**src/rtl/div_unit_pkg.sv**
```systemverilog
// Shared ALU op codes and the divider's state encoding.
// The ALU codes match the ones the decoder uses for DIV/DIVU.
package div_unit_pkg;

  localparam logic [5:0] ALU_ADD          = 6'b100000;
  localparam logic [5:0] ALU_SIGNED_DIV   = 6'b011010;
  localparam logic [5:0] ALU_UNSIGNED_DIV = 6'b011011;

  typedef enum logic [1:0] {
    IDLE = 2'd0,
    DIV  = 2'd1,
    DONE = 2'd2
  } state_t;

endpackage

```
**src/rtl/div_step.sv**
```systemverilog
// One radix-2 restoring division step: shift {rem,quot} left, subtract divisor when it fits.
module div_step #(
  parameter int WIDTH = 32
) (
  input  logic [WIDTH-1:0] rem,
  input  logic [WIDTH-1:0] quot,
  input  logic [WIDTH-1:0] divisor,
  output logic [WIDTH-1:0] rem_nx,
  output logic [WIDTH-1:0] quot_nx
);

  logic [WIDTH:0] shifted;
  logic [WIDTH:0] trial;

  assign shifted = {rem, quot[WIDTH-1]};
  // rem < divisor on entry, so WIDTH+1 bits hold both the shifted value and the sign of the trial
  assign trial   = shifted - {1'b0, divisor};

  always_comb begin
    rem_nx  = shifted[WIDTH-1:0];
    quot_nx = {quot[WIDTH-2:0], 1'b0};
    if (!trial[WIDTH]) begin
      rem_nx  = trial[WIDTH-1:0];
      quot_nx = {quot[WIDTH-2:0], 1'b1};
    end
  end

endmodule

```
**src/rtl/div_unit.sv**
```systemverilog
// Iterative DIV/DIVU unit: restoring division on magnitudes, sign fix-up on the final load.
// Optional DIV_EARLY_OUT_EN: skip iteration when divisor is zero or |dividend| < |divisor|.
module div_unit
  import div_unit_pkg::*;
#(
  parameter int WIDTH = 32,
  parameter int CNT_W = 6
) (
  input  logic             clk,
  input  logic             resetn,
  input  logic [5:0]       alu_controlE,
  input  logic             start,
  input  logic             flush,
  input  logic [WIDTH-1:0] src_aE,
  input  logic [WIDTH-1:0] src_bE,
  output logic             div_stallE,
  output logic             result_valid,
  output logic [WIDTH-1:0] hi_out,
  output logic [WIDTH-1:0] lo_out
);

  localparam logic [CNT_W-1:0] LAST = CNT_W'(WIDTH - 1);

  state_t           state;
  logic [CNT_W-1:0] cnt;
  logic [WIDTH-1:0] rem, quot, divisor;
  logic [WIDTH-1:0] rem_nx, quot_nx;
  logic             sign_q, sign_r, dz;
  logic             is_signed, is_div, acc, a_neg, b_neg;
  logic [WIDTH-1:0] a_mag, b_mag;

  function automatic logic [WIDTH-1:0] fix(input logic neg, input logic [WIDTH-1:0] v);
    return neg ? -v : v;
  endfunction

  assign is_signed  = (alu_controlE == ALU_SIGNED_DIV);
  assign is_div     = is_signed || (alu_controlE == ALU_UNSIGNED_DIV);
  assign acc        = resetn && start && !flush && (state == IDLE) && is_div;
  assign a_neg      = is_signed && src_aE[WIDTH-1];
  assign b_neg      = is_signed && src_bE[WIDTH-1];
  assign a_mag      = fix(a_neg, src_aE);
  assign b_mag      = fix(b_neg, src_bE);
  assign div_stallE = acc || (state == DIV);

`ifdef DIV_EARLY_OUT_EN
  logic early;
  assign early = (src_bE == '0) || (a_mag < b_mag);
`endif

  div_step #(.WIDTH(WIDTH)) u_step (
    .rem     (rem),
    .quot    (quot),
    .divisor (divisor),
    .rem_nx  (rem_nx),
    .quot_nx (quot_nx)
  );

  always_ff @(posedge clk or negedge resetn) begin
    if (!resetn) begin
      state        <= IDLE;
      cnt          <= '0;
      result_valid <= 1'b0;
      hi_out       <= '0;
      lo_out       <= '0;
      rem          <= '0;
      quot         <= '0;
      divisor      <= '0;
      sign_q       <= 1'b0;
      sign_r       <= 1'b0;
      dz           <= 1'b0;
    end else begin
      result_valid <= 1'b0;
      if (flush) begin
        state <= IDLE;
        cnt   <= '0;
      end else begin
        case (state)
          IDLE: if (acc) begin
            rem     <= '0;
            quot    <= a_mag;
            divisor <= b_mag;
            sign_q  <= a_neg ^ b_neg;
            sign_r  <= a_neg;
            dz      <= (src_bE == '0);
            cnt     <= '0;
            state   <= DIV;
`ifdef DIV_EARLY_OUT_EN
            if (early) begin
              // quotient is 0 and the sign-corrected remainder is the dividend itself
              state        <= DONE;
              result_valid <= 1'b1;
              lo_out       <= (src_bE == '0) ? '1 : '0;
              hi_out       <= src_aE;
            end
`endif
          end
          DIV: begin
            rem  <= rem_nx;
            quot <= quot_nx;
            cnt  <= cnt + 1'b1;
            if (cnt == LAST) begin
              state        <= DONE;
              result_valid <= 1'b1;
              // a zero divisor yields all-ones quotient; remainder fix-up restores the raw dividend
              lo_out       <= dz ? '1 : fix(sign_q, quot_nx);
              hi_out       <= fix(sign_r, rem_nx);
            end
          end
          DONE:    state <= IDLE;
          default: state <= IDLE;
        endcase
      end
    end
  end

endmodule

```
**config.mk**
```make
export PLATFORM = ihp-sg13g2
export DESIGN_NAME = div_unit
export DESIGN_NICKNAME = d
export VERILOG_FILES = /design/src/rtl/div_unit_pkg.sv /design/src/rtl/div_step.sv /design/src/rtl/div_unit.sv
export SDC_FILE = /design/constraint.sdc
export NUM_CORES = 1
export LEC_CHECK = 0
export ABC_AREA = 0
export ABC_CLOCK_PERIOD_IN_PS = 7100
export BUFFER_PORTS_ARGS = -buffer_cell sg13g2_buf_2
export CAP_MARGIN = 25
export CORE_MARGIN = 25
export CORE_UTILIZATION = 50
export DETAILED_ROUTE_END_ITERATION = 8
export PLACE_DENSITY = 0.81
export SYNTH_ARGS = -nofsm -noshare
export SYNTH_HDL_FRONTEND = slang
export SYNTH_SLANG_ARGS = --single-unit
```
**constraint.sdc**
```tcl
create_clock -name clk -period 7.1 [get_ports clk]
set_clock_uncertainty 0.15 [all_clocks]
set_input_delay 1.065 -clock clk [delete_from_list [all_inputs] [get_ports clk]]
set_output_delay 1.065 -clock clk [all_outputs]
set_load 0.05 [all_outputs]
```
==> results.md <==
* DR WL Metal4 at 3200 microns
* WL Metal3 at 23,700 microns
* Status: finished with violations
* Hold Crit Class: register to register
* Synth area leader: dfrbpq_1
* Clk sinks at 172
* First-pass GRT wire length at 82,400 microns
* Clock slew at reported path FFs at 0.03 ns
* Initial DRT Pass Iterations at 4
* Primary FF master, synth: dfrbpq_1
* Diodes inserted at 0
* Pleak at 1550 nW
* Drt wl/cell at 28.0 microns
* Final Instance Area at 25,800 sq um
* DRC at 0
* RSZ-0062 raised after global routing: no
* Std cell rows at 58
* WS Path Type: register to register
* Worst hold endpoint: hi_out[9]
* PortBufs at 139
* Relative slew slack at 76.9%
* Total CTS buffers at 49
* Seq pwr share at 51.4%
* Area post-placement at 24,200 sq um
* Total gr overflow at 0
* Post_cts resized at 0
* Skew-Pair Late Insertion Delay at 0.38 ns
* Filler cell count in the final layout at 2,741
* Post-Route WL at 52,800 microns
* R2R Path End: hi_out[26]
* Synth warn at 1
* Vias in the first global route at 12.4k
* Die area at 73,300 sq um
* Layout net count at 1,954
* Synth top area cells: dfrbpq_1 35%, o21ai_1 8.5%, xnor2_1 7.0%
* Post-CTS Setup Inserts at 0
* Clock tree from TritonCTS: built
* Endpoints failing setup at 0
* Switching share of power at 20.7%
* Arr. time, crit path at 4.22 ns
* Crit start category: register
* Well-Tap Cells at 0
* Cell repeated most along the worst path: a221oi_1
* VDD IR max at 3490 uV
* Slew @ Worst Pin at 0.580 ns
* Layout area overhead at 5.74%
* Top routing layer used: Metal5
* Fraction of layout cells with a size suffix above 1 at 11.4%
* Largest net degree at the start of global routing at 17
* GP Congestion at 0.566
* Avg Vias per Cell at 6.68
* Antenna violations before repair at 0
* H-tree levels at 5
* Minimum clock period at 4.13 ns
* 1st-iter DRT viols at 748
* Multi-input gate area at 13,000 sq um
* Fin. max-slew vios at 0
* # IOs at 140
* Pwr Density at 105 nW/um^2
* Sequential cell area fraction in the yosys report at 34.6%
* Startpoint of the worst hold path: hi_out[9]
* Final period utilization at 58.2%
* Internal at 0.00214 W
* Post-Syn Area at 24,400 sq um
* Achievable Freq at 242 MHz
* ANT nets after route at 0
* R2r startpoint: divisor[4]
* Crit path capture type: register
* Failing checks: fanout limit
* All-Layer GR Usage at 9.41%
* Slowest stage delay, CP at 0.56 ns
* CTS max path bufs at 3
* Final Hold Viols at 0
* Pins over their fanout limit at 1
* Die width at 271 microns
* Psw at 0.000558 W
* Dpl hpwl at 42,100 microns
* Setup slack, reg-to-reg at 2.97 ns
* Vias post-DR at 12.6k
* Max Fanout on Critical Path at 8
* FF+latch count, synth at 172
* Max Cap Viol at 0
* Hold path depth at 2
* Post-Synthesis Cells at 1,801
* R2R depth at 15
* Post-synth cell types at 41
* Gate power share at 11.0%
* Yosys top cell area share at 34.6%
* Die Y-Extent at 271 microns
* # hold bufs at CTS at 0
* Clock Root Buffer: buf_8
* Register area at 8430 sq um
* Mapped Nets at 1,875
* Worst EP required at 7.19 ns
* CP cell instances: nand2b_1 -> nand2_1 -> a221oi_1 -> or4_2 -> nand3_1 -> a221oi_1 -> a21oi_2 -> nand2_2 -> buf_1 -> o21ai_1 -> a221oi_1 -> nand4_1 -> o21ai_1 -> or3_1 -> nand4_1
* Clock share of power at 37.6%
* Syn avg cell area at 13.5 sq um
* Core region area at 48,300 sq um
* Initial core utilization at 50.4%
* Metal2 Wirelength at 25,800 microns
* Slowest stage cell, crit path: a221oi_1
* Fin Setup TNS at 0 ns
* Hold Slack at 0.132 ns
[power groups by stage]
stage / combinational, W / clock, W / sequential (W)
after CTS: 0.000291 / 0.00102 / 0.00139
after global routing: 0.000326 / 0.00107 / 0.00139
after global placement: 0.000279 / 0 / 0.00139
after detailed placement: 0.000289 / 0 / 0.00140
after floorplan: 0.000270 / 0 / 0.00136
final: 0.000296 / 0.00101 / 0.00139
[worst max path at each step]
stage                     startpoint    endpoint  slack [ns]  cells after the start
after detailed placement  divisor[0]  hi_out[26]        3.05                     15
final                     divisor[4]  hi_out[26]        2.97                     15
after CTS                 divisor[0]  hi_out[26]        3.04                     15
after global placement     src_bE[0]          dz        3.20                     15
after floorplan            src_aE[1]    quot[30]        3.64                     19
after global routing      divisor[0]  hi_out[26]        2.65                     15
[synth_stat cells, drive strengths merged, types with 30 or more instances]
library cell  instances
a21oi                90
a22oi                52
buf                 235
dfrbpq              172
inv                 107
nand2               227
nand2b               47
nand3                32
nand4                37
nor2                130
nor2b                30
nor3                 42
o21ai               228
xnor2               118
xor2                 67
[area by class of cell]
type	instances	area share, %
multi-input combinational	1286	50.5
sequential	172	32.7
inverter	107	2.28
timing repair buffer	264	8.41
clock buffer	49	5.84
clock inverter	12	0.254
[flip-flops by register name, indices dropped and copies added, names as in the netlist]
| name | count |
|---|---|
| cnt | 6 |
| divisor | 32 |
| dz | 1 |
| hi_out | 32 |
| lo_out | 32 |
| quot | 32 |
| rem | 32 |
| result_valid | 1 |
| sign_q | 1 |
| sign_r | 1 |
| state | 2 |
[worst max-delay path: cells and delay by family (launching register included)]
kind | cells | cell delay [ns]
compound gates | 6 | 1.88
simple gates | 8 | 1.56
flops | 1 | 0.23
buf+inv | 1 | 0.19
[cell usage in the layout (no fill, tap or decap), types with 2 or more instances in the layout]
cell type | synthesis | routed
a221oi_1 | 28 | 28
xor2_1 | 67 | 67
nand3b_1 | 10 | 10
buf_2 | 42 | 139
a21oi_1 | 88 | 88
nand3_1 | 32 | 32
a21oi_2 | 2 | 2
xnor2_1 | 118 | 118
nor2_2 | 2 | 2
nand2b_1 | 46 | 46
nor3_2 | 2 | 2
inv_1 | 104 | 116
and4_1 | 8 | 8
nor2b_1 | 28 | 28
buf_1 | 143 | 125
mux2_1 | 17 | 17
buf_8 | 13 | 33
a21o_1 | 20 | 20
nor3_1 | 40 | 40
or2_1 | 16 | 16
nor2b_2 | 2 | 2
or3_1 | 15 | 15
nor2_1 | 128 | 128
or4_1 | 6 | 6
nor4_1 | 13 | 13
buf_16 | 2 | 16
nand2_1 | 225 | 225
nor4_2 | 12 | 12
nand4_1 | 37 | 37
o21ai_1 | 228 | 228
nand2_2 | 2 | 2
and2_1 | 28 | 28
and3_1 | 11 | 11
inv_2 | 3 | 3
dfrbpq_1 | 172 | 172
a22oi_1 | 52 | 52
[metrics by stage]
step                utilization (%)  instances  setup WS, ns  power [W]
CTS                            53.3       1890          3.04    0.00269
detailed placement             50.1       1829          3.05    0.00169
floorplan                         -       1801          3.64    0.00163
global route                   53.3       1890          2.65    0.00278
global placement               50.1       1829          3.20    0.00167
finish                         53.3       1890          2.97    0.00270
[per-layer routing]
layer	up-vias	track usage (%)
Metal1	6256	-
Metal2	5873	22.8
Metal3	482	15.0
Metal4	15	0.655
Metal5	-	0
[logic make-up (layout without fill, tap and decap cells)]
group                  count (synthesis)  after routing  share of synthesized area (%)
flip-flops                           172            172                           34.6
AO/OA/AOI/OAI                        419            419                           17.0
XOR/XNOR                             185            185                           11.0
multiplexers                          17             17                           1.27
AND/OR/NAND/NOR                      665            665                           24.1
buffers and inverters                343            432                           12.0
Note: power is estimated with default switching activity, not from simulation.
